This design was run with modified .lib files in place of the original ASAP7 PDK's. Gate delays, capacitances and power were changed (see the excerpt below), so these are not the results of the original ASAP7. The PDK's .lef, .gds and wire RC files are unchanged.

--- src/rtl/snvs_lp_zmk_pkg.sv ---
// Shared types and defaults for the SNVS LP zeroizable master key transfer logic.
package snvs_lp_zmk_pkg;

  localparam int ZMK_KEY_WIDTH  = 256;
  localparam int ZMK_WORD_WIDTH = 32;
  // Widest word the parity helper accepts; callers zero-extend narrower words.
  localparam int ZMK_PARITY_MAX = 1024;

  typedef enum logic [1:0] {
    IDLE = 2'd0,
    SEND = 2'd1,
    DONE = 2'd2
  } zmk_state_e;

  // Even parity: XOR of all bits, so zero padding does not change the result.
  function automatic logic zmk_parity(input logic [ZMK_PARITY_MAX-1:0] data);
    return ^data;
  endfunction

endpackage

--- src/rtl/snvs_lp_zmk_key_xfer.sv ---
// Streams the ZMK flip-flop bank out word by word over a valid/ready interface;
// only the word being presented is ever registered, and zeroize aborts at once.
module snvs_lp_zmk_key_xfer
  import snvs_lp_zmk_pkg::*;
#(
  parameter  int KEY_WIDTH  = ZMK_KEY_WIDTH,
  parameter  int WORD_WIDTH = ZMK_WORD_WIDTH,
  localparam int NUM_WORDS  = KEY_WIDTH / WORD_WIDTH,
  localparam int IDX_WIDTH  = (NUM_WORDS > 1) ? $clog2(NUM_WORDS) : 1
) (
  input  logic                  i_clock,
  input  logic                  i_reset_b,
  input  logic [KEY_WIDTH-1:0]  i_zmk_key,
  input  logic                  i_zmk_valid,
  input  logic                  i_zeroize,
  input  logic                  i_xfer_req,
  output logic [WORD_WIDTH-1:0] o_key_word,
  output logic                  o_key_word_parity,
  output logic [IDX_WIDTH-1:0]  o_key_word_index,
  output logic                  o_key_word_last,
  output logic                  o_key_word_valid,
  input  logic                  i_key_word_ready,
  output logic                  o_xfer_busy,
  output logic                  o_xfer_done,
  output logic                  o_xfer_error
);

  zmk_state_e r_state;
  zmk_state_e w_stateNext;

  logic [WORD_WIDTH-1:0] r_keyWord;
  logic                  r_parity;
  logic [IDX_WIDTH-1:0]  r_idx;
  logic                  r_last;
  logic                  r_valid;
  logic                  r_busy;
  logic                  r_done;
  logic                  r_error;

  logic [WORD_WIDTH-1:0]     w_wordNext;
  logic                      w_parityNext;
  logic [IDX_WIDTH-1:0]      w_idxNext;
  logic                      w_lastNext;
  logic                      w_validNext;
  logic                      w_busyNext;
  logic                      w_doneNext;
  logic                      w_errorNext;
  logic [IDX_WIDTH-1:0]      w_idxInc;
  logic [ZMK_PARITY_MAX-1:0] w_parIn;
  logic [WORD_WIDTH-1:0]     w_words [NUM_WORDS];

  for (genvar g = 0; g < NUM_WORDS; g++) begin : g_words
    assign w_words[g] = i_zmk_key[g*WORD_WIDTH +: WORD_WIDTH];
  end

  assign w_idxInc = r_idx + IDX_WIDTH'(1);

  always_ff @(posedge i_clock or negedge i_reset_b) begin
    if (!i_reset_b) begin
      r_state   <= IDLE;
      r_keyWord <= '0;
      r_parity  <= 1'b0;
      r_idx     <= '0;
      r_last    <= 1'b0;
      r_valid   <= 1'b0;
      r_busy    <= 1'b0;
      r_done    <= 1'b0;
      r_error   <= 1'b0;
    end else begin
      r_state   <= w_stateNext;
      r_keyWord <= w_wordNext;
      r_parity  <= w_parityNext;
      r_idx     <= w_idxNext;
      r_last    <= w_lastNext;
      r_valid   <= w_validNext;
      r_busy    <= w_busyNext;
      r_done    <= w_doneNext;
      r_error   <= w_errorNext;
    end
  end

  // Loss of the key (zeroize or zmk_valid low) outranks the handshake in SEND.
  always_comb begin
    w_stateNext = r_state;
    w_wordNext  = r_keyWord;
    w_idxNext   = r_idx;
    w_lastNext  = r_last;
    w_validNext = r_valid;
    w_busyNext  = r_busy;
    w_doneNext  = 1'b0;
    w_errorNext = 1'b0;
    w_parIn     = '0;

    case (r_state)
      IDLE: begin
        if (i_xfer_req) begin
          if (i_zmk_valid && !i_zeroize) begin
            w_stateNext = SEND;
            w_wordNext  = w_words[0];
            w_idxNext   = '0;
            w_lastNext  = (NUM_WORDS == 1);
            w_validNext = 1'b1;
            w_busyNext  = 1'b1;
          end else begin
            w_errorNext = 1'b1;
          end
        end
      end
      SEND: begin
        if (i_zeroize || !i_zmk_valid) begin
          w_stateNext = IDLE;
          w_wordNext  = '0;
          w_idxNext   = '0;
          w_lastNext  = 1'b0;
          w_validNext = 1'b0;
          w_busyNext  = 1'b0;
          w_errorNext = 1'b1;
        end else if (i_key_word_ready) begin
          if (r_last) begin
            w_stateNext = DONE;
            w_wordNext  = '0;
            w_idxNext   = '0;
            w_lastNext  = 1'b0;
            w_validNext = 1'b0;
            w_busyNext  = 1'b0;
            w_doneNext  = 1'b1;
          end else begin
            w_wordNext = w_words[w_idxInc];
            w_idxNext  = w_idxInc;
            w_lastNext = (w_idxInc == IDX_WIDTH'(NUM_WORDS - 1));
          end
        end
      end
      DONE: begin
        w_stateNext = IDLE;
      end
      default: begin
        w_stateNext = IDLE;
        w_wordNext  = '0;
        w_idxNext   = '0;
        w_lastNext  = 1'b0;
        w_validNext = 1'b0;
        w_busyNext  = 1'b0;
      end
    endcase

    w_parIn[WORD_WIDTH-1:0] = w_wordNext;
    w_parityNext            = zmk_parity(w_parIn);
  end

  assign o_key_word        = r_keyWord;
  assign o_key_word_parity = r_parity;
  assign o_key_word_index  = r_idx;
  assign o_key_word_last   = r_last;
  assign o_key_word_valid  = r_valid;
  assign o_xfer_busy       = r_busy;
  assign o_xfer_done       = r_done;
  assign o_xfer_error      = r_error;

endmodule

--- config.mk ---
export PLATFORM = asap7
export DESIGN_NAME = snvs_lp_zmk_key_xfer
export DESIGN_NICKNAME = d
export VERILOG_FILES = /design/src/rtl/snvs_lp_zmk_pkg.sv /design/src/rtl/snvs_lp_zmk_key_xfer.sv
export SDC_FILE = /design/constraint.sdc
export NUM_CORES = 1
export LEC_CHECK = 0
export ABC_AREA = 1
export BUFFER_PORTS_ARGS = -buffer_cell BUFx2_ASAP7_75t_R
export CAP_MARGIN = 20
export CORE_ASPECT_RATIO = 0.7
export CORE_UTILIZATION = 45
export CORNER = WC
export CTS_CLUSTER_SIZE = 12
export DETAILED_ROUTE_END_ITERATION = 10
export PLACE_DENSITY_LB_ADDON = 0.05
export SLEW_MARGIN = 30
export SYNTH_ARGS = -nofsm -noshare
export SYNTH_HDL_FRONTEND = slang
export SYNTH_SLANG_ARGS = --single-unit
export WC_NLDM_LIB_FILES = /design/modified/asap7sc7p5t_AO_RVT_SS_nldm_211120.lib /design/modified/asap7sc7p5t_INVBUF_RVT_SS_nldm_220122.lib /design/modified/asap7sc7p5t_OA_RVT_SS_nldm_211120.lib /design/modified/asap7sc7p5t_SIMPLE_RVT_SS_nldm_211120.lib /design/modified/asap7sc7p5t_SEQ_RVT_SS_nldm_220123.lib
--- constraint.sdc ---
# times in ps, capacitances in fF
create_clock -name i_clock -period 660 [get_ports i_clock]
set_input_delay 132 -clock i_clock [delete_from_list [all_inputs] [get_ports i_clock]]
set_output_delay 132 -clock i_clock [all_outputs]
set_load 2 [all_outputs]
--- asap7_excerpts/config.mk ---
# Excerpt of asap7/config.mk
# A value set with ?= is a default, which the design's own settings replace.
export DONT_USE_CELLS          = *x1p*_ASAP7* *xp*_ASAP7*
export DONT_USE_CELLS          += SDF* ICG*
export PLACE_DENSITY ?= 0.60
export MIN_ROUTING_LAYER       ?= M2
export MIN_CLK_ROUTING_LAYER   ?= M4
export MAX_ROUTING_LAYER       ?= M7
--- asap7_excerpts/tech.lef ---
# Excerpt of asap7/lef/asap7_tech_1x_201209.lef
LAYER M2
  TYPE ROUTING ;
  DIRECTION HORIZONTAL ;
  WIDTH 0.018 ;
  PITCH 0.045 0.036 ;
END M2
LAYER M3
  TYPE ROUTING ;
  DIRECTION VERTICAL ;
  PITCH 0.036 ;
  WIDTH 0.018 ;
END M3
LAYER M4
  TYPE ROUTING ;
  DIRECTION HORIZONTAL ;
  PITCH 0.048 ;
  WIDTH 0.024 ;
END M4
LAYER M5
  TYPE ROUTING ;
  DIRECTION VERTICAL ;
  PITCH 0.048 ;
  WIDTH 0.024 ;
END M5
LAYER M6
  TYPE ROUTING ;
  DIRECTION HORIZONTAL ;
  PITCH 0.064 ;
  WIDTH 0.032 ;
END M6
LAYER M7
  TYPE ROUTING ;
  DIRECTION VERTICAL ;
  PITCH 0.064 ;
  WIDTH 0.032 ;
  TYPE ROUTING ;
  DIRECTION VERTICAL ;
END M7
# Excerpt of asap7/lef/asap7sc7p5t_28_R_1x_220121a.lef
SITE asap7sc7p5t
  CLASS CORE ;
  SIZE 0.054 BY 0.270 ;
END asap7sc7p5t
--- asap7_excerpts/setRC.tcl ---
# Excerpt of asap7/setRC.tcl
# Resistance in kohm and capacitance in fF, per um of wire. Final timing uses extracted values instead.
set_layer_rc -layer M2 -resistance 4.62311E-02 -capacitance 1.84542E-01
set_layer_rc -layer M3 -resistance 3.63251E-02 -capacitance 1.53955E-01
set_layer_rc -layer M4 -resistance 2.03083E-02 -capacitance 1.89434E-01
set_layer_rc -layer M5 -resistance 1.93005E-02 -capacitance 1.71593E-01
set_layer_rc -layer M6 -resistance 1.18619E-02 -capacitance 1.76146E-01
set_layer_rc -layer M7 -resistance 1.25311E-02 -capacitance 1.47030E-01
set_wire_rc -signal -resistance 3.23151E-02 -capacitance 1.73323E-01
set_wire_rc -clock -resistance 5.13971E-02 -capacitance 1.44549E-01
--- asap7_excerpts/modified/cells.lib ---
/* modified .lib: these are not the original PDK's values */
/* An excerpt, not the whole library; the values are the modified ones that the flow read. It holds,
   for a selection of cell families, the type with the most total area after synthesis of the first
   run. It also covers part of the worst setup path after synthesis of the first run. Some of that
   path's arcs have their delay table, with only the index points near the path's slews and loads.
   Of an arc's conditions, only those that set its delay on the path are kept. The other tables are
   samples, cut to their first index points. All files have the units and conditions of the first.
   Everything else is left out. */
/* /design/modified/asap7sc7p5t_AO_RVT_SS_nldm_211120.lib (modified) */
library (asap7sc7p5t_AO_RVT_SS_nldm_211120) {
  delay_model : table_lookup;
  capacitive_load_unit (1,ff);
  leakage_power_unit : "1pW";
  time_unit : "1ps";
  voltage_unit : "1V";
  input_threshold_pct_fall : 50;
  input_threshold_pct_rise : 50;
  nom_voltage : 0.63;
  output_threshold_pct_fall : 50;
  output_threshold_pct_rise : 50;
  slew_lower_threshold_pct_fall : 10;
  slew_lower_threshold_pct_rise : 10;
  slew_upper_threshold_pct_fall : 90;
  slew_upper_threshold_pct_rise : 90;
  lu_table_template (delay_template_7x7_x1) {
    variable_1 : input_net_transition;
    variable_2 : total_output_net_capacitance;
  }
  power_lut_template (power_template_7x7_x1) {
    variable_1 : input_transition_time;
    variable_2 : total_output_net_capacitance;
  }
  cell (AOI21x1_ASAP7_75t_R) {
    area : 0.11664;
    leakage_power () {
      value : 3925.03;
    }
    pin (Y) {
      direction : output;
      function : "(!A1 * !B) + (!A2 * !B)";
      max_capacitance : 23.04;
      timing () {
        related_pin : "B";
        timing_sense : negative_unate;
        timing_type : combinational;
        when : "(A1 * !A2)";
        cell_rise (delay_template_7x7_x1) {
          index_1 ("20, 40, 80, 160");
          index_2 ("0.36, 0.72, 1.44, 2.88");
          values ( \
            "13.3118, 15.1938, 18.8683, 26.135", \
            "16.7001, 19.184, 23.6785, 31.0332", \
            "20.8927, 24.2589, 30.1829, 39.9322", \
            "26.1437, 30.5463, 38.1978, 51.362" \
          );
        }
      }
      internal_power () {
        related_pin : "B";
        when : "(!A1 * !A2)";
        rise_power (power_template_7x7_x1) {
          index_1 ("5, 10");
          index_2 ("0.36, 0.72");
          values ( \
            "0.246802, 0.249824", \
            "0.242549, 0.244151" \
          );
        }
      }
    }
    pin (A1) {
      direction : input;
      capacitance : 1.21475;
    }
    pin (A2) {
      direction : input;
      capacitance : 1.04472;
    }
    pin (B) {
      direction : input;
      capacitance : 1.25829;
    }
  }
}
/* /design/modified/asap7sc7p5t_INVBUF_RVT_SS_nldm_220122.lib (modified) */
library (asap7sc7p5t_INVBUF_RVT_SS_nldm_211120) {
  lu_table_template (delay_template_7x7_x1) {
    variable_1 : input_net_transition;
    variable_2 : total_output_net_capacitance;
  }
  cell (BUFx2_ASAP7_75t_R) {
    area : 0.0729;
    leakage_power () {
      value : 4054.68;
    }
    pin (Y) {
      direction : output;
      function : "A";
      max_capacitance : 92.16;
    }
    pin (A) {
      direction : input;
      capacitance : 0.734425;
    }
  }
  cell (BUFx3_ASAP7_75t_R) {
    area : 0.08748;
    pin (Y) {
      direction : output;
      function : "A";
      max_capacitance : 92.16;
      timing () {
        related_pin : "A";
        timing_sense : positive_unate;
        timing_type : combinational;
        cell_fall (delay_template_7x7_x1) {
          index_1 ("5, 10, 20");
          index_2 ("2.88, 5.76, 11.52");
          values ( \
            "20.0136, 24.0346, 31.1132", \
            "21.1711, 25.1757, 32.2704", \
            "23.7682, 27.7826, 34.8831" \
          );
        }
      }
    }
    pin (A) {
      direction : input;
      capacitance : 0.852175;
    }
  }
  cell (INVx1_ASAP7_75t_R) {
    area : 0.04374;
    leakage_power () {
      value : 1485.03;
    }
    pin (Y) {
      direction : output;
      function : "!A";
      max_capacitance : 46.08;
      timing () {
        related_pin : "A";
        timing_sense : negative_unate;
        timing_type : combinational;
        cell_rise (delay_template_7x7_x1) {
          index_1 ("5, 10");
          index_2 ("2.88, 5.76");
          values ( \
            "20.5357, 36.3904", \
            "22.0943, 37.9265" \
          );
        }
      }
    }
    pin (A) {
      direction : input;
      capacitance : 0.648218;
    }
  }
}
/* /design/modified/asap7sc7p5t_OA_RVT_SS_nldm_211120.lib (modified) */
library (asap7sc7p5t_OA_RVT_SS_nldm_211120) {
  lu_table_template (delay_template_7x7_x1) {
    variable_1 : input_net_transition;
    variable_2 : total_output_net_capacitance;
  }
  cell (OAI21x1_ASAP7_75t_R) {
    area : 0.11664;
    leakage_power () {
      value : 2768.35;
    }
    pin (Y) {
      direction : output;
      function : "(!A1 * !A2) + (!B)";
      max_capacitance : 46.08;
      timing () {
        related_pin : "A1";
        timing_sense : negative_unate;
        timing_type : combinational;
        cell_rise (delay_template_7x7_x1) {
          index_1 ("5, 10");
          index_2 ("0.72, 1.44, 2.88");
          values ( \
            "14.961, 19.5904, 28.7071", \
            "16.3577, 20.9651, 30.1474" \
          );
        }
      }
    }
    pin (A1) {
      direction : input;
      capacitance : 1.29558;
    }
    pin (A2) {
      direction : input;
      capacitance : 1.1017;
    }
    pin (B) {
      direction : input;
      capacitance : 1.47113;
    }
  }
}
/* /design/modified/asap7sc7p5t_SIMPLE_RVT_SS_nldm_211120.lib (modified) */
library (asap7sc7p5t_SIMPLE_RVT_SS_nldm_211120) {
  lu_table_template (delay_template_7x7_x1) {
    variable_1 : input_net_transition;
    variable_2 : total_output_net_capacitance;
  }
  power_lut_template (power_template_7x7_x1) {
    variable_1 : input_transition_time;
    variable_2 : total_output_net_capacitance;
  }
  cell (AND3x1_ASAP7_75t_R) {
    area : 0.08748;
    leakage_power () {
      value : 2744.2;
    }
    pin (Y) {
      direction : output;
      function : "(A * B * C)";
      max_capacitance : 46.08;
      timing () {
        related_pin : "A";
        timing_sense : positive_unate;
        timing_type : combinational;
        cell_rise (delay_template_7x7_x1) {
          index_1 ("5, 10");
          index_2 ("0.72, 1.44, 2.88");
          values ( \
            "37.5411, 44.3703, 56.2181", \
            "38.9581, 45.7472, 57.6288" \
          );
        }
      }
    }
    pin (A) {
      direction : input;
      capacitance : 0.619995;
    }
    pin (B) {
      direction : input;
      capacitance : 0.57758;
    }
    pin (C) {
      direction : input;
      capacitance : 0.576688;
    }
  }
  cell (NAND2x1_ASAP7_75t_R) {
    area : 0.08748;
    pin (Y) {
      direction : output;
      function : "(!A) + (!B)";
      max_capacitance : 46.08;
      timing () {
        related_pin : "B";
        timing_sense : negative_unate;
        timing_type : combinational;
        cell_fall (delay_template_7x7_x1) {
          index_1 ("20, 40, 80, 160");
          index_2 ("1.44, 2.88");
          values ( \
            "16.8016, 22.9625", \
            "21.9806, 29.674", \
            "28.5848, 39.2232", \
            "36.8908, 51.5014" \
          );
        }
      }
    }
    pin (A) {
      direction : input;
      capacitance : 0.924899;
    }
    pin (B) {
      direction : input;
      capacitance : 0.924444;
    }
  }
  cell (NAND3x1_ASAP7_75t_R) {
    area : 0.16038;
    leakage_power () {
      value : 2240.02;
    }
    pin (Y) {
      direction : output;
      function : "(!A) + (!B) + (!C)";
      max_capacitance : 46.08;
      internal_power () {
        related_pin : "C";
        rise_power (power_template_7x7_x1) {
          index_1 ("5, 10, 20");
          index_2 ("0.72, 1.44");
          values ( \
            "0.328271, 0.32858", \
            "0.325322, 0.325581", \
            "0.318985, 0.320726" \
          );
        }
      }
    }
    pin (A) {
      direction : input;
      capacitance : 1.2053;
    }
    pin (B) {
      direction : input;
      capacitance : 1.17111;
    }
    pin (C) {
      direction : input;
      capacitance : 1.11928;
    }
  }
  cell (NOR3x1_ASAP7_75t_R) {
    area : 0.16038;
    leakage_power () {
      value : 3249.8;
    }
    pin (Y) {
      direction : output;
      function : "(!A * !B * !C)";
      max_capacitance : 46.08;
      timing () {
        related_pin : "A";
        timing_sense : negative_unate;
        timing_type : combinational;
        cell_rise (delay_template_7x7_x1) {
          index_1 ("5, 10, 20");
          index_2 ("0.72, 1.44");
          values ( \
            "14.0353, 18.8987", \
            "15.1116, 20.0278", \
            "17.7382, 22.5181" \
          );
        }
      }
    }
    pin (A) {
      direction : input;
      capacitance : 1.64474;
    }
    pin (B) {
      direction : input;
      capacitance : 1.59434;
    }
    pin (C) {
      direction : input;
      capacitance : 1.53433;
    }
  }
  cell (OR3x1_ASAP7_75t_R) {
    area : 0.08748;
    leakage_power () {
      value : 1538.23;
    }
    pin (Y) {
      direction : output;
      function : "(A) + (B) + (C)";
      max_capacitance : 46.08;
      timing () {
        related_pin : "A";
        timing_sense : positive_unate;
        timing_type : combinational;
        cell_fall (delay_template_7x7_x1) {
          index_1 ("20, 40");
          index_2 ("0.72, 1.44, 2.88");
          values ( \
            "38.904, 43.8765, 51.9948", \
            "43.8934, 48.835, 56.958" \
          );
        }
      }
    }
    pin (A) {
      direction : input;
      capacitance : 0.669998;
    }
    pin (B) {
      direction : input;
      capacitance : 0.623302;
    }
    pin (C) {
      direction : input;
      capacitance : 0.623937;
    }
  }
  cell (TIEHIx1_ASAP7_75t_R) {
    area : 0.04374;
    leakage_power () {
      value : 1.79435;
    }
    pin (H) {
      direction : output;
      function : "1";
    }
  }
  cell (XOR2x1_ASAP7_75t_R) {
    area : 0.17496;
    leakage_power () {
      value : 4730.82;
    }
    pin (Y) {
      direction : output;
      function : "(A * !B) + (!A * B)";
      max_capacitance : 46.08;
      timing () {
        related_pin : "A";
        timing_sense : positive_unate;
        timing_type : combinational;
        when : "!B";
        cell_rise (delay_template_7x7_x1) {
          index_1 ("20, 40");
          index_2 ("0.72, 1.44, 2.88");
          values ( \
            "28.0497, 32.6609, 41.5308", \
            "33.7721, 38.3581, 47.1908" \
          );
        }
      }
    }
    pin (A) {
      direction : input;
      capacitance : 1.81578;
    }
    pin (B) {
      direction : input;
      capacitance : 1.8257;
    }
  }
}
/* /design/modified/asap7sc7p5t_SEQ_RVT_SS_nldm_220123.lib (modified) */
library (asap7sc7p5t_SEQ_RVT_SS_nldm_220123) {
  lu_table_template (delay_template_7x7) {
    variable_1 : input_net_transition;
    variable_2 : total_output_net_capacitance;
  }
  power_lut_template (passive_power_template_7x1) {
    variable_1 : input_transition_time;
  }
  cell (DFFASRHQNx1_ASAP7_75t_R) {
    area : 0.37908;
    leakage_power () {
      value : 4885.36;
    }
    pin (QN) {
      direction : output;
      function : "IQN";
      max_capacitance : 46.08;
      timing () {
        related_pin : "CLK";
        timing_sense : non_unate;
        timing_type : rising_edge;
        cell_rise (delay_template_7x7) {
          index_1 ("5, 10, 20");
          index_2 ("0.72, 1.44");
          values ( \
            "51.2795, 56.8085", \
            "52.5321, 58.071", \
            "55.0606, 60.6048" \
          );
        }
      }
    }
    pin (CLK) {
      direction : input;
      capacitance : 0.607575;
      internal_power () {
        when : "(!D * !RESETN * !SETN * !QN)";
        rise_power (passive_power_template_7x1) {
          index_1 ("5, 10");
          values ( \
            "0.152833, 0.151701" \
          );
        }
      }
    }
    pin (D) {
      direction : input;
      capacitance : 0.738935;
    }
    pin (RESETN) {
      direction : input;
      capacitance : 0.985635;
    }
    pin (SETN) {
      direction : input;
      capacitance : 1.43697;
    }
    ff (IQN,IQNN) {
      clear : "!SETN";
      clocked_on : "CLK";
      next_state : "!D";
      preset : "!RESETN";
    }
  }
}
Results with the modified .lib:
Word-level counts from Yosys, hierarchy flattened
Index checks and enable logic that the tools add are counted.
{ "totals": {"ff_bits": 42, "input_bits": 262, "out_inout_bits": 41, "elab_cells": 69} }
{ "classes": {"n_addsub": 1, "order_cmp": 1, "eq_ne": 7, "mux": 41, "n_bitwise": 2, "reduce_logical": 9} }
{ "op_table": {"columns": ["operator", "count"], "rows": [
  ["$reduce_xor A1024 Y1", 1],
  ["$mux W32", 7],
  ["$bmux W32 S3", 1],
  ["$pmux W32 S3", 1],
  ["$mux W1", 17],
  ["$mux W3", 5],
  ["$mux W2", 5],
  ["$pmux W3 S3", 1],
  ["$reduce_and A4 Y1", 2],
  ["$ne A3 B3 Y1 const B", 2],
  ["$pmux W1 S3", 2],
  ["$reduce_and A5 Y1", 1],
  ["$ge A4 B4 Y1 const B", 1],
  ["$ne A2 B2 Y1 const B", 2],
  ["$not A3 Y4", 1],
  ["$pmux W2 S2", 1],
  ["$add A3 B1 Y3 const B", 1],
  ["$eq A3 B3 Y1 const B", 1],
  ["$eq A2 B1 Y1 const B", 1],
  ["$eq A2 B2 Y1 const B", 1],
  ["$logic_not A1 Y1", 2],
  ["$logic_not A2 Y1", 1],
  ["$pmux W1 S2", 1],
  ["$logic_and A1 B1 Y1", 1],
  ["2 further kinds", 2]
]} }

Longest topological paths before layout
Gate-level depths: netlist of the first run.
{ "depth": {"ltp_word": 10, "ltp_mapped": 14, "depth_no_buf": 12} }

Least setup slack after synthesis of the first run
Ideal clock, no wire load.
{ "synth_path": {"kind": "input-to-reg", "start": "input port i_zeroize", "end": "register r_parity, in the netlist o_key_word_parity", "setup_ps": 25.2, "t_arrival_ps": 565.1, "required_time_ps": 634.8, "path_slack_ps": 69.7, "stages": 13, "path_buffers": 2, "path_cell_list": "INVx1 > NAND2x1 > OR3x1 > BUFx3 > BUFx2 > AOI21x1 > NAND2x1 > NAND2x2 > XNOR2x2 > XOR2x2 > XOR2x1 > XOR2x1 > XOR2x1"} }
{ "synth_between": {"elab_chain_len": 6, "elab_cells_between_ends": 8, "cone_classes": "4 x mux; 4 x reduce/logical"} }
{ "synth_lines": {"columns": ["item", "line", "rtl"], "rows": [
  ["start: declaration", "snvs_lp_zmk_key_xfer.sv:15", "input logic i_zeroize,"],
  ["$logic_not A1 Y1", "snvs_lp_zmk_key_xfer.sv:97", "if (i_zmk_valid && !i_zeroize) begin"],
  ["$logic_and A1 B1 Y1", "snvs_lp_zmk_key_xfer.sv:97", null],
  ["$mux W32", "snvs_lp_zmk_key_xfer.sv:97", null],
  ["$mux W32", "snvs_lp_zmk_key_xfer.sv:96", "if (i_xfer_req) begin"],
  ["$pmux W32 S3 *", "snvs_lp_zmk_key_xfer.sv:94", "case (r_state)"],
  ["named net w_wordNext[28]", "snvs_lp_zmk_key_xfer.sv:40", "logic [WORD_WIDTH-1:0] w_wordNext;"],
  ["$reduce_xor A1024 Y1 *", "snvs_lp_zmk_pkg.sv:17", "return ^data;"],
  ["named net w_parityNext", "snvs_lp_zmk_key_xfer.sv:41", "logic w_parityNext;"],
  ["end signal: assignment", "snvs_lp_zmk_key_xfer.sv:72", "r_parity <= w_parityNext;"],
  ["end: declaration", "snvs_lp_zmk_key_xfer.sv:32", "logic r_parity;"]
]} }
The timed path passes the listed nets; every way through them passes the cells marked *.
A chain may end at the register's enable or synchronous reset.

Worst setup path after layout of the first run
{ "layout_path": {"start": "register r_idx[1], in the netlist o_key_word_index[1]", "end": "register r_parity, in the netlist o_key_word_parity"} }
{ "layout_between": {"elab_chain_len": 10} }
{ "layout_lines": {"columns": ["item", "line", "rtl"], "rows": [
  ["start: declaration", "snvs_lp_zmk_key_xfer.sv:33", "logic [IDX_WIDTH-1:0] r_idx;"],
  ["start signal: assignment", "snvs_lp_zmk_key_xfer.sv:73", "r_idx <= w_idxNext;"],
  ["$add A3 B1 Y3", "snvs_lp_zmk_key_xfer.sv:56", "assign w_idxInc = r_idx + IDX_WIDTH'(1);"],
  ["$not A3 Y4 (implied by the code)", "snvs_lp_zmk_key_xfer.sv:128", "w_wordNext = w_words[w_idxInc];"],
  ["$bmux W32 S3", "snvs_lp_zmk_key_xfer.sv:128", null],
  ["$mux W32 (implied by the code) (2 in series)", "snvs_lp_zmk_key_xfer.sv:128", null],
  ["$mux W32", "snvs_lp_zmk_key_xfer.sv:119", "if (r_last) begin"],
  ["$mux W32", "snvs_lp_zmk_key_xfer.sv:118", "end else if (i_key_word_ready) begin"],
  ["$mux W32", "snvs_lp_zmk_key_xfer.sv:110", "if (i_zeroize || !i_zmk_valid) begin"],
  ["$pmux W32 S3", "snvs_lp_zmk_key_xfer.sv:94", null],
  ["named net w_wordNext[13]", "snvs_lp_zmk_key_xfer.sv:40", null],
  ["$reduce_xor A1024 Y1", "snvs_lp_zmk_pkg.sv:17", null],
  ["named net w_parityNext", "snvs_lp_zmk_key_xfer.sv:41", null]
]} }
The timed path passes the listed nets, and every way through them passes these cells. The select of a mux whose other input is x is not followed.

The excerpt's cells in the synthesized netlist of the first run
{ "synth_cells_by_type": {"columns": ["cell", "count", "area_um2"], "rows": [
  ["DFFASRHQNx1", 42, 15.921],
  ["AOI21x1", 112, 13.064],
  ["NAND3x1", 64, 10.264],
  ["NAND2x1", 94, 8.223],
  ["INVx1", 152, 6.648],
  ["OAI21x1", 50, 5.832],
  ["NOR3x1", 27, 4.330],
  ["BUFx2", 39, 2.843],
  ["XOR2x1", 16, 2.799],
  ["BUFx3", 8, 0.700],
  ["AND3x1", 2, 0.175],
  ["OR3x1", 2, 0.175],
  ["TIEHIx1", 1, 0.044],
  ["types not in the excerpt (18)", 142, 19.989],
  ["all cells", 751, 91.008]
]} }

Worst setup path after synthesis of the first run, arc by arc
Ideal clock, no wire load.
{ "synth_path_start": {"kind": "input-to-reg", "input_arrival_ps": 132.0} }
{ "synth_path_arcs": {"columns": ["cell", "arc", "edges", "in_slew_ps", "fanout", "load_cap_fF", "cell_delay_ps", "t_out_ps"], "rows": [
  ["INVx1", "A to Y", "fall to rise", 0.0, 2, 3.39, 21.8, 153.8],
  ["NAND2x1", "B to Y", "rise to fall", 44.4, 2, 1.92, 25.4, 179.2],
  ["OR3x1", "A to Y", "fall to fall", 29.0, 1, 0.85, 42.1, 221.2],
  ["BUFx3", "A to Y", "fall to fall", 18.2, 6, 5.97, 27.6, 248.8],
  ["BUFx2", "A to Y", "fall to fall", 19.2, 10, 12.56, 44.2, 293.0],
  ["AOI21x1", "B to Y", "fall to rise", 48.5, 1, 0.92, 21.6, 314.6],
  ["NAND2x1", "B to Y", "rise to fall", 26.0, 1, 1.91, 20.5, 335.1],
  ["NAND2x2", "B to Y", "fall to rise", 24.6, 2, 1.90, 20.0, 355.1],
  ["XNOR2x2", "A to Y", "rise to fall", 25.5, 1, 1.15, 52.6, 407.7],
  ["XOR2x2", "B to Y", "fall to rise", 16.3, 1, 1.82, 49.8, 457.5],
  ["XOR2x1", "A to Y", "rise to rise", 21.0, 1, 1.82, 35.3, 492.8],
  ["XOR2x1", "A to Y", "rise to rise", 35.7, 1, 1.82, 39.5, 532.2],
  ["XOR2x1", "A to Y", "rise to rise", 36.4, 1, 0.74, 32.9, 565.1]
]} }
{ "synth_path_end": {"t_arrival_ps": 565.1, "required_time_ps": 634.8, "path_slack_ps": 69.7} }

Results with the modified .lib:
==> run summary, run 1 <==
The flow ran to the end, and the final reports show no timing, DRC or antenna violations. The number of gates resized after cts came out at 0. The via count of the first global-routing pass is 7250. The number of endpoints failing setup at the final stage came out at 0. The maximum buffer depth of the clock tree came out at 2. Of the total power, the clock network draws 7.9%.

The count of cell types in the netlist came out at 31. The critical path endpoint category is a flop. After routing, the total negative slack on setup checks comes to 0 ps.

The worst setup path is launched from a flop. The final cell area excluding filler cells is between 100 and 150 µm². The cell area reported after detailed placement came out at ~120 µm². The number of vias per cell after detailed routing is ~6.7. The remaining design rule violation count came out at 0. The design internal power came out at 0.000193 W. The maximum clock rate came out at around 1.6 GHz. The hold-fix buffer count after cts came out at 0. Once the clock tree was built, the setup fixing pass inserted 0 buffers. The synthesized area is between 90 and 100 µm².

The clock-pin slew of the registers on the worst-case setup and hold paths is 30 ps. The synthesized instance count is about 750. The final weighted congestion of routability-driven global placement is roughly 0.57. The relative max-transition margin came out at 39.3%. The required time of the worst setup path came out at between 700 and 800 ps. The combinational share of power came out at 81.9%.

The quantity of I/O buffers inserted on ports came out at 302. The share of synthesized registers carrying an async set or reset came out at 100%. The initial detailed-routing violation count came out at about 150. The worst supply voltage drop on vdd came out at about 2.5 mV. For this run, the total global-route usage over all layers was measured as 12.3%. The growth of design area from synthesis to finish came out at 28.4%. Across the routed clock network, the largest skew measured is between 3 and 4 ps. For this run, the post-layout net count is around 1300. The multi-input combinational cell area came out at ~64 µm². Leaving out fill and tap cells, the most frequent cell in the layout is BUFx2_ASAP7_75t_R. By startpoint and endpoint, the worst setup path is classified as reg -> reg.

In this run switching power makes up 57.1% of total power. Clock latency on the worst-skew pair, taken at its later pin, is approximately 63 ps. The first global-routing pass estimated ~4.0 mm of wire. In this run the worst path has a maximum fanout of 27. The layout filler cell count is between 1000 and 1500.

Dividing the detail-routed wire length by the instance count gives about 2.3 µm. The sequential cells in the finished layout cover a total of 15.9 µm². The net switching power of the design is 0.000260 W. The part of the cycle the worst path needs came out at between 90% and 100%.

The height of the die came out at ~14 µm. The tightest min-delay check is of the reg -> reg type. The count of vias placed by the detailed router is ~8000.

The count of warnings emitted by yosys is 1. The die span in x came out at 19.0 µm. The power density over the cells came out at approximately 3900 nW/µm². The power consumption is 0.000455 W. The worst path arrival time is around 660 ps. The setup slack of the most critical reg-to-reg path is ~38 ps.

By area the synthesized netlist is led by DFFASRHQNx1_ASAP7_75t_R, AOI21x1_ASAP7_75t_R, NAND3x1_ASAP7_75t_R, AOI22x1_ASAP7_75t_R, NAND2x1_ASAP7_75t_R. TritonCTS built the clock tree. The area share of the largest cell type after synthesis is between 10% and 20%.

The final hold violation count is 0. The die footprint came out at roughly 260 µm². The final count of pins violating max slew came out at 0.

The first detailed-routing pass took 4 iterations. The number of buffers inserted during clock tree synthesis is 5. The number of core rows came out at 43. The standard cell core area came out at 197 µm². In the layout the commonest cells are BUFx2_ASAP7_75t_R, INVx1_ASAP7_75t_R, AOI21x1_ASAP7_75t_R, NAND2x1_ASAP7_75t_R, AOI22x1_ASAP7_75t_R.

The fraction of final layout cells with drive strength greater than 1 came out at 36.6%. The most common flop cell mapped by yosys is DFFASRHQNx1_ASAP7_75t_R. The deepest level of the CTS H-tree came out at 2. Sequential cells account for between 10 and 15% of the total power. The half-perimeter wire length after placement is roughly 2.3 mm.

The synthesized design spends more area on one cell type than any other, namely DFFASRHQNx1_ASAP7_75t_R. Counting I/O delays and the setup requirement, the final critical path takes between 600 and 700 ps. The detail route stage leaves a number of antenna-violating nets equal to 0. For this design, the sink count on the clock tree is 42. The wire length after detailed routing came out at between 2 and 3 mm. The tree is rooted in a BUFx4_ASAP7_75t_R. Setup repair after global routing left no endpoint under its margin.

After synthesis the netlist holds a flip-flop and latch count of 42. The effective utilization at floorplan is approximately 46%. The largest net degree at the start of global routing came out at 82. A synthesized cell averages 0.121 µm². approximately 300 I/O pins were placed. For this run the aggregate overflow at the end of global routing stands at 0. The total leakage power came out at approximately 2300 nW.

The number of violations of the max-capacitance limit came out at 0. The part of the Yosys area used for sequential elements came out at 17.5%. The measured slew at the worst slew-check pin came out at approximately 190 ps. The count of antenna diodes in the layout is 0.
==> sequential cells by signal, summed over array words and instances, names as in the netlist <==
signal,cells
o_key_word_index,3
o_xfer_error,1
o_key_word,32
o_xfer_busy,1
r_state,2
o_key_word_last,1
o_key_word_parity,1
o_xfer_done,1
==> cell type report <==
cell class	instances	area share, %
Tie cell	42	1.57
Tap cell	86	2.15
Clock buffer	5	0.437
Multi-Input combinational cell	499	54.6
Inverter	156	5.93
Timing Repair Buffer	330	21.6
Sequential cell	42	13.6
Clock inverter	1	0.0499
==> metal layers <==
layer | GRT usage [%] | vias up | wire [µm]
M1 | - | 3031 | -
M4 | 6.65 | 183 | 383
M6 | 0 | 0 | 0
M3 | 18.5 | 585 | 963
M2 | 30.3 | 3996 | 1110
M7 | 0 | - | 0
M5 | 5.87 | 2 | 210
==> worst paths after layout <==
check                                                 from                     endpoint  cells after the start
setup / recovery           o_key_word_index[1]$_DFFE_PN0P_  o_key_word_parity$_DFF_PN0_                     11
setup reg to reg           o_key_word_index[1]$_DFFE_PN0P_  o_key_word_parity$_DFF_PN0_                     11
max in group asynchronous                        i_reset_b      o_key_word[0]$_DFF_PN0_                      2
hold reg to reg                    o_xfer_busy$_DFFE_PN0P_      o_xfer_busy$_DFFE_PN0P_                      1
min in group asynchronous                        i_reset_b     o_key_word[19]$_DFF_PN0_                      1
hold / removal                     o_xfer_busy$_DFFE_PN0P_      o_xfer_busy$_DFFE_PN0P_                      1
==> synthesized netlist by cell type (2+ instances only) <==
cell type	count
NAND2x1_ASAP7_75t_R	94
BUFx6f_ASAP7_75t_R	4
XNOR2x2_ASAP7_75t_R	3
AOI22x1_ASAP7_75t_R	66
XOR2x1_ASAP7_75t_R	16
OR3x1_ASAP7_75t_R	2
NAND2x2_ASAP7_75t_R	28
INVx2_ASAP7_75t_R	2
BUFx2_ASAP7_75t_R	39
NOR2x1_ASAP7_75t_R	5
INVx1_ASAP7_75t_R	152
AO21x1_ASAP7_75t_R	6
AO32x1_ASAP7_75t_R	3
AOI21x1_ASAP7_75t_R	112
OAI21x1_ASAP7_75t_R	50
XOR2x2_ASAP7_75t_R	14
NOR2x2_ASAP7_75t_R	3
BUFx3_ASAP7_75t_R	8
DFFASRHQNx1_ASAP7_75t_R	42
NOR3x1_ASAP7_75t_R	27
AND3x1_ASAP7_75t_R	2
NAND3x1_ASAP7_75t_R	64
==> power groups by stage <==
stage                     combinational (W)   clock, W  sequential, W
after detailed placement           0.000364          0      0.0000472
after global placement             0.000362          0      0.0000471
final                              0.000373  0.0000361      0.0000464
after CTS                          0.000364  0.0000365      0.0000464
after global routing               0.000390  0.0000385      0.0000468
after floorplan                    0.000297          0      0.0000458
==> cells by family (layout without fill, tap and decap cells) <==
family / Yosys count / count (layout) / share of synthesized area, %
xor+xnor: 33 / 33 / 6.07
other cells: 1 / 42 / 0.0481
buf+inv: 209 / 492 / 12.4
flops: 42 / 42 / 17.5
compound gates: 239 / 239 / 32.7
simple gates: 227 / 227 / 31.3
==> critical path, cell delays in order (launching register included) <==
cell and delay [ps]:
DFFASRHQNx1_ASAP7_75t_R 106, NOR2x2_ASAP7_75t_R 44, XOR2x2_ASAP7_75t_R 70, BUFx6f_ASAP7_75t_R 36, NAND3x1_ASAP7_75t_R 33, NAND2x1_ASAP7_75t_R 42, NAND2x2_ASAP7_75t_R 27, XOR2x1_ASAP7_75t_R 41
XOR2x2_ASAP7_75t_R 53, XOR2x1_ASAP7_75t_R 36, XOR2x1_ASAP7_75t_R 41, XOR2x1_ASAP7_75t_R 34
==> per-stage QoR <==
stage | cells | util [%] | setup slack, ps | hold slack (ps)
6_report | 1161 | 59.3 | 38.3 | 61.8
5_1_grt | 1161 | 59.3 | 22.9 | 65.9
3_5_place_dp | 1153 | 58.7 | 37.0 | 62.5
2_1_floorplan | 792 | - | 69.7 | 58.9
3_3_place_gp | 1153 | 58.7 | 38.8 | 61.4
4_1_cts | 1159 | 59.0 | 52.3 | 62.2
Power figures use the tool's default switching activity.
==> run 2: changes to the inputs <==
CORE_UTILIZATION = 25   (was 45)
Results with the modified .lib:
==> run 2 against run 1 <==
Global-route usage down 3.7 points. Count of clock-buffer cells in the layout is the same. Combinational power up 1%. Final area is 1.7% higher. Sequential power hardly changed. Final cell count grew 3.1%. Setup slack better by 2.7 ps. Register-to-register slack better by 3 ps. Critical path type unchanged.
==> run summary, run 2 (same netlist as run 1, synthesis figures left out) <==
The number of cell instances on the worst register-to-register path is 13. The final worst setup slack is between 40 and 50 ps. The finished layout holds 1197 standard cells, fillers aside.

The final hold violation count is 0. The minimum clock period is between 600 and 700 ps. The die footprint is 446 µm².

The routed wire length per instance is 2.66 µm. The relative max-transition margin came out at between 30% and 40%. The number of endpoints failing setup at the final stage came out at 0. The post-route netlist has a little under two fifths of its cells at a drive strength greater than 1. Row generation in the floorplan step produced 58 rows. Setup repair after global routing left no endpoint under its margin.

Detailed placement ended at an HPWL of 2.70 mm. The count of nets left with antenna violations once routing finished came out at 0. The design internal power is just over 0.0002 W. Adding up every negative setup slack in the final design gives 0 ps. The cell depth of the worst hold path came out at 1.

Of the total power, the share spent switching nets is a little under three fifths. The layout net count came out at between 1000 and 1500. The finished cells cover 119 µm². The register with the most flip-flops in the layout has 32 of them. The worst hold path belongs to the class reg -> reg.

The critical-path maximum fanout came out at between 80 and 90. Entering global routing, the biggest net connects 82 pins. Cells fill 33.4% of the core in the end. The final setup skew came out at ~4.3 ps. In this run the tool buffered the top-level ports with just over 300 buffer cells. The clock-pin slew of the registers on the worst-case setup and hold paths is between 20 and 25 ps. The routed design has ~3.2 mm of wire. The count of antenna diodes in the layout is 0.

The global routing usage summed across all routing layers came out at under 10%. The combinational share of power came out at around four fifths. The pre-antenna-repair detailed-routing pass consisted of 4 iterations. The die span in x came out at between 20 and 25 µm.

The remaining global-route overflow came out at 0. The flow ran to the end, and the final reports show no timing, DRC or antenna violations. Leaving out fill and tap cells, the most frequent cells in the layout are BUFx2_ASAP7_75t_R, INVx1_ASAP7_75t_R, AOI21x1_ASAP7_75t_R, NAND2x1_ASAP7_75t_R, AOI22x1_ASAP7_75t_R. The part of the cycle the worst path needs is between 90% and 100%. The growth of design area from synthesis to finish is 30.5%. The library cell used most frequently in the layout, excluding fill and tap cells, is BUFx2_ASAP7_75t_R. IR analysis of the VDD net gives a maximum drop of 2.16 mV.

The via count of the first global-routing pass is 7451. The height of the die is 18.0 µm. The first global-routing pass estimated 4.58 mm of wire. The clock passes through at most 2 buffers. For the worst setup path, the data required time is about 700 ps. Pin placement for this block handled 303 I/O pins.

The worst path arrival time came out at between 600 and 700 ps. By startpoint and endpoint, the worst setup path is classified as reg -> reg. The clock sink count is 42. The maximum clock rate is ~1.6 GHz. After floorplanning, the core was sized to cover about 360 µm². The category of the worst setup path launch point is a flop. TritonCTS built the clock tree.

In this run the number of H-tree levels came out at 2. The number of vias per cell after detailed routing came out at 6.60. The cell area reported after detailed placement came out at around 120 µm². The net switching power of the design is 0.000268 W. The share of total power dissipated in the clock network is 11.0%. For the worst-skew pair, the clock arrives at the later sink with an insertion delay of 54 ps. The analysis attributes to cell leakage a power of roughly 2400 nW.

Power spread over the standard cell area amounts to between 4000 and 5000 nW/µm². After the first detailed-routing iteration, the DRC count stood at 128. The worst setup timing slack at the placement stage came out at around 36 ps. The share of total power dissipated in sequential elements is approximately a tenth. The final count of pins violating max slew is 0.

The remaining design rule violation count is 0. The number of violations of the max-capacitance limit is 0. The root buffer cell chosen for the clock tree is BUFx8_ASAP7_75t_R. The number of buffers added for setup after CTS is 0. The placed cell count came out at 1189. The number of buffers inserted during clock tree synthesis came out at 5. The count of vias placed by the detailed router is 7902. Hold repair after CTS inserted 0 buffers. The worst setup path is captured at a flop. The number of gates resized after cts came out at 0.

The measured slew at the worst slew-check pin came out at roughly 200 ps. The final weighted congestion of routability-driven global placement is ~0.56. The effective utilization at floorplan came out at between 20% and 30%.
-- run 2: cell count changes in the layout (fill, tap and decap cells not counted), sizes merged --
cell  delta
BUF      +4
INV      +2
-- run 2: final cells by class --
type / instances / area [µm²]
fill: 1897 / 237
tie: 42 / 1.84
inverter: 156 / 6.93
timing repair buffer: 334 / 25.8
tap: 116 / 3.38
clock inverter: 3 / 0.233
clock buffer: 5 / 0.875
multi-input combinational: 499 / 63.8
sequential: 42 / 15.9
-- run 2: path summary, 6_finish.rpt --
kind	startpoint	end	slack (ps)
worst min register to register	o_xfer_busy$_DFFE_PN0P_	o_xfer_busy$_DFFE_PN0P_	64
worst max register to register	o_key_word_index[0]$_DFFE_PN0P_	o_key_word_parity$_DFF_PN0_	41
worst min-delay path	o_xfer_busy$_DFFE_PN0P_	o_xfer_busy$_DFFE_PN0P_	64
max in group asynchronous	i_reset_b	o_key_word[2]$_DFF_PN0_	410
worst max-delay path	o_key_word_index[0]$_DFFE_PN0P_	o_key_word_parity$_DFF_PN0_	41
min in group asynchronous	i_reset_b	o_key_word[17]$_DFF_PN0_	123
-- run 2: power groups by stage --
| stage | Sequential, W | Clock, W | Combinational (W) |
|---|---|---|---|
| 2_1_floorplan | 0.0000458 | 0 | 0.000297 |
| 3_3_place_gp | 0.0000472 | 0 | 0.000382 |
| 3_5_place_dp | 0.0000471 | 0 | 0.000383 |
| 4_1_cts | 0.0000465 | 0.0000542 | 0.000383 |
| 5_1_grt | 0.0000469 | 0.0000556 | 0.000399 |
| 6_report | 0.0000464 | 0.0000523 | 0.000377 |
-- run 2: worst max-delay path: stages (launching register included) --
cell and delay, ps:
DFFASRHQNx1_ASAP7_75t_R 93, BUFx3_ASAP7_75t_R 42, BUFx24_ASAP7_75t_R 40, NAND2x1_ASAP7_75t_R 51, OAI21x1_ASAP7_75t_R 27, AOI21x1_ASAP7_75t_R 27, AOI21x1_ASAP7_75t_R 18, NAND2x1_ASAP7_75t_R 28
NAND2x2_ASAP7_75t_R 20, XOR2x2_ASAP7_75t_R 52, XOR2x1_ASAP7_75t_R 36, XOR2x1_ASAP7_75t_R 46, XOR2x1_ASAP7_75t_R 43, XOR2x1_ASAP7_75t_R 33
-- run 2: metal layers --
metal | vias to the layer above | global-route usage (%) | routed length, µm
M2 | 4182 | 21.6 | 1430
M6 | 0 | 0 | 0
M3 | 462 | 13.6 | 1220
M4 | 210 | 4.05 | 314
M5 | 2 | 3.48 | 219
M1 | 3046 | - | -
M7 | - | 0 | 0
-- run 2: through the flow --
| step | total power [W] | hold WS (ps) |
|---|---|---|
| 2_1_floorplan | 0.000343 | 58.9 |
| 3_3_place_gp | 0.000430 | 65.3 |
| 3_5_place_dp | 0.000430 | 64.7 |
| 4_1_cts | 0.000484 | 65.3 |
| 5_1_grt | 0.000501 | 67.2 |
| 6_report | 0.000475 | 64.3 |
==> run 3: changes to the inputs <==
CORE_UTILIZATION = 50   (was 25)
Results with the modified .lib:
==> run 3 against run 2 <==
Global-route usage is 4.1 points higher. Clock power fell by 23%. Setup slack lost 1.6 ps.
==> run summary, run 3 (same netlist as run 1, synthesis figures left out) <==
The source-to-sink clock delay at the later pin of the worst-skew pair came out at 64 ps. The die span in x is between 15 and 20 µm. The clock sink count came out at 42. The maximum buffer depth of the clock tree is 2.

The critical path endpoint category is a flop. For this run, design rule violations remaining after detail routing come to 0. For this configuration, the core starts out at a cell density of between 50% and 60%. The via count of the first global-routing pass came to about 7300. In the final layout, flip-flops and latches occupy between 15 and 20 µm². The worst supply voltage drop on vdd came out at 2.73 mV. On the critical path the largest part of the delay comes from XOR/XNOR gates. Along the worst path, the maximum fanout reaches 24. The final count of pins violating max slew came out at 0. The cell that appears most often on the critical path is XOR2x1_ASAP7_75t_R. The first global-routing pass estimated approximately 3.8 mm of wire. Clock-pin slew was measured on the worst setup and hold paths at approximately 35 ps. The part of the cycle the worst path needs is a little over nine tenths. The initial detailed-routing violation count came out at 135. Hold is met by ~64 ps. Data on the critical path arrives at its endpoint at approximately 660 ps. The number of vias per cell after detailed routing is 6.75. The number of buffers added for setup after CTS came out at 0.

The count of antenna diodes in the layout came out at 0. The longest individual stage delay on the worst path is about 110 ps. During placement, the flow inserted port buffers numbering 302.

The cell depth of the worst hold path came out at 1. The multi-input combinational cell area is approximately 64 µm². The flow ran to the end, and the final reports show no timing, DRC or antenna violations.

The global routing usage summed across all routing layers came out at 12.7%. In this run the number of H-tree levels came out at 2. After legalization and detailed placement, the total HPWL measured 2.21 mm. The type of the setup path with the least slack is reg -> reg.

The number of logic stages on the critical path including buffering is 11. The number of core rows came out at between 40 and 50. After filler insertion, the fill cell instance count of the layout stands at between 1000 and 1500. The wire length after detailed routing is roughly 2.6 mm.

Power spread over the standard cell area amounts to between 3000 and 4000 nW/µm². Relative to the synthesized area, the layout overhead comes to 28.0%. The critical path goes through NOR2x2 > XOR2x2 > BUFx10 > NAND3x1 > NAND2x1 > NAND2x2 > XOR2x1 > XOR2x2 > XOR2x1 > XOR2x1 > XOR2x1. The standard cell core area came out at ~180 µm².

The hold-fix buffer count after cts is 0. TritonCTS built the clock tree. The remaining global-route overflow came out at 0. The largest net degree at the start of global routing came out at 65. The layout net count is 1339. Leaving out fill and tap cells, the most frequent cell in the layout is BUFx2_ASAP7_75t_R. At the worst endpoint, the required time is around 700 ps. The height of the die is 13.3 µm. The detailed router placed approximately 7800 vias in this run.

The number of cells on the worst reg-to-reg path is 11. CTS placed an instance of BUFx4_ASAP7_75t_R at the clock tree root. The number of violations of the max-capacitance limit is 0. The final setup skew is ~5.8 ps.

The number of flip-flops in the largest register came out at 32. The measured slew at the worst slew-check pin came out at between 150 and 200 ps. The number of buffer and inverter stages on the critical path came out at 1. The number of top-level pins came out at between 300 and 400.

The count of nets left with antenna violations once routing finished came out at 0. Once the clock tree was built, the resizer swapped 0 gates to a different size. Leaving out fill and tap cells, the most frequent cells in the layout are BUFx2_ASAP7_75t_R, INVx1_ASAP7_75t_R, AOI21x1_ASAP7_75t_R, NAND2x1_ASAP7_75t_R, AOI22x1_ASAP7_75t_R. STA classifies the critical path startpoint as a flop. The maximum clock rate came out at around 1.6 GHz. The cell type of the slowest stage on the worst timing path is DFFASRHQNx1_ASAP7_75t_R.

The fraction of final layout cells with drive strength greater than 1 is a little over a third. The minimum clock period is slightly above 600 ps. The routed wire length per instance is ~2.2 µm. Setup violations remaining at the end of the flow were counted as 0. The total leakage power came out at ~2300 nW. The final hold violation count is 0. The relative max-transition margin came out at just under 40%. The path class of the tightest hold or removal check is reg -> reg. The number of iterations in the first detailed-routing pass is 3. The die footprint is roughly 240 µm².

Setup repair after global routing left no endpoint under its margin. Summed over all failing endpoints, the final setup total negative slack is 0 ps. The number of buffers inserted during clock tree synthesis is 5.

The final weighted congestion of routability-driven global placement is between 0.5 and 0.6.
-- run 3: layout make-up --
type	count	area share [%]
clock buffer	5	0.438
clock inverter	3	0.200
inverter	156	5.94
multi-input combinational	499	54.7
sequential	42	13.7
tap	82	2.05
tie	42	1.58
timing repair buffer	331	21.4
-- run 3: worst paths after layout --
path,from,endpoint,slack (ps)
worst max-delay path,o_key_word_index[0]$_DFFE_PN0P_,o_key_word_parity$_DFF_PN0_,39
worst min-delay path,o_xfer_busy$_DFFE_PN0P_,o_xfer_busy$_DFFE_PN0P_,64
worst max register to register,o_key_word_index[0]$_DFFE_PN0P_,o_key_word_parity$_DFF_PN0_,39
worst min register to register,o_xfer_busy$_DFFE_PN0P_,o_xfer_busy$_DFFE_PN0P_,64
max in group asynchronous,i_reset_b,o_key_word[10]$_DFF_PN0_,434
min in group asynchronous,i_reset_b,o_key_word[6]$_DFF_PN0_,103
-- run 3: routing by layer --
metal	GRT usage, %	wire [µm]	part of all wire, %	vias up
M1	-	-	-	3038
M2	30.6	957	37	3941
M3	20.0	968	38	651
M4	6.63	400	16	193
M5	6.69	228	8.9	2
M6	0	0	0	2
M7	0	0	0	-
-- run 3: where the power goes --
group / total (W) / internal, W / switching (W)
combinational: 0.000360 / 0.000131 / 0.000226
sequential: 0.0000472 / 0.0000409 / 0.00000626
clock: 0.0000402 / 0.0000134 / 0.0000268
-- run 3: per-stage QoR --
step	std cells	setup slack, ps	utilization [%]	total power [W]	cell area [µm²]
2_1_floorplan	792	69.7	-	0.000343	92.8
3_3_place_gp	1152	48.4	65.0	0.000407	116
3_5_place_dp	1152	44.1	65.0	0.000408	116
4_1_cts	1160	41.9	65.4	0.000448	117
5_1_grt	1160	17.5	65.4	0.000466	117
6_report	1160	39.4	65.4	0.000447	117
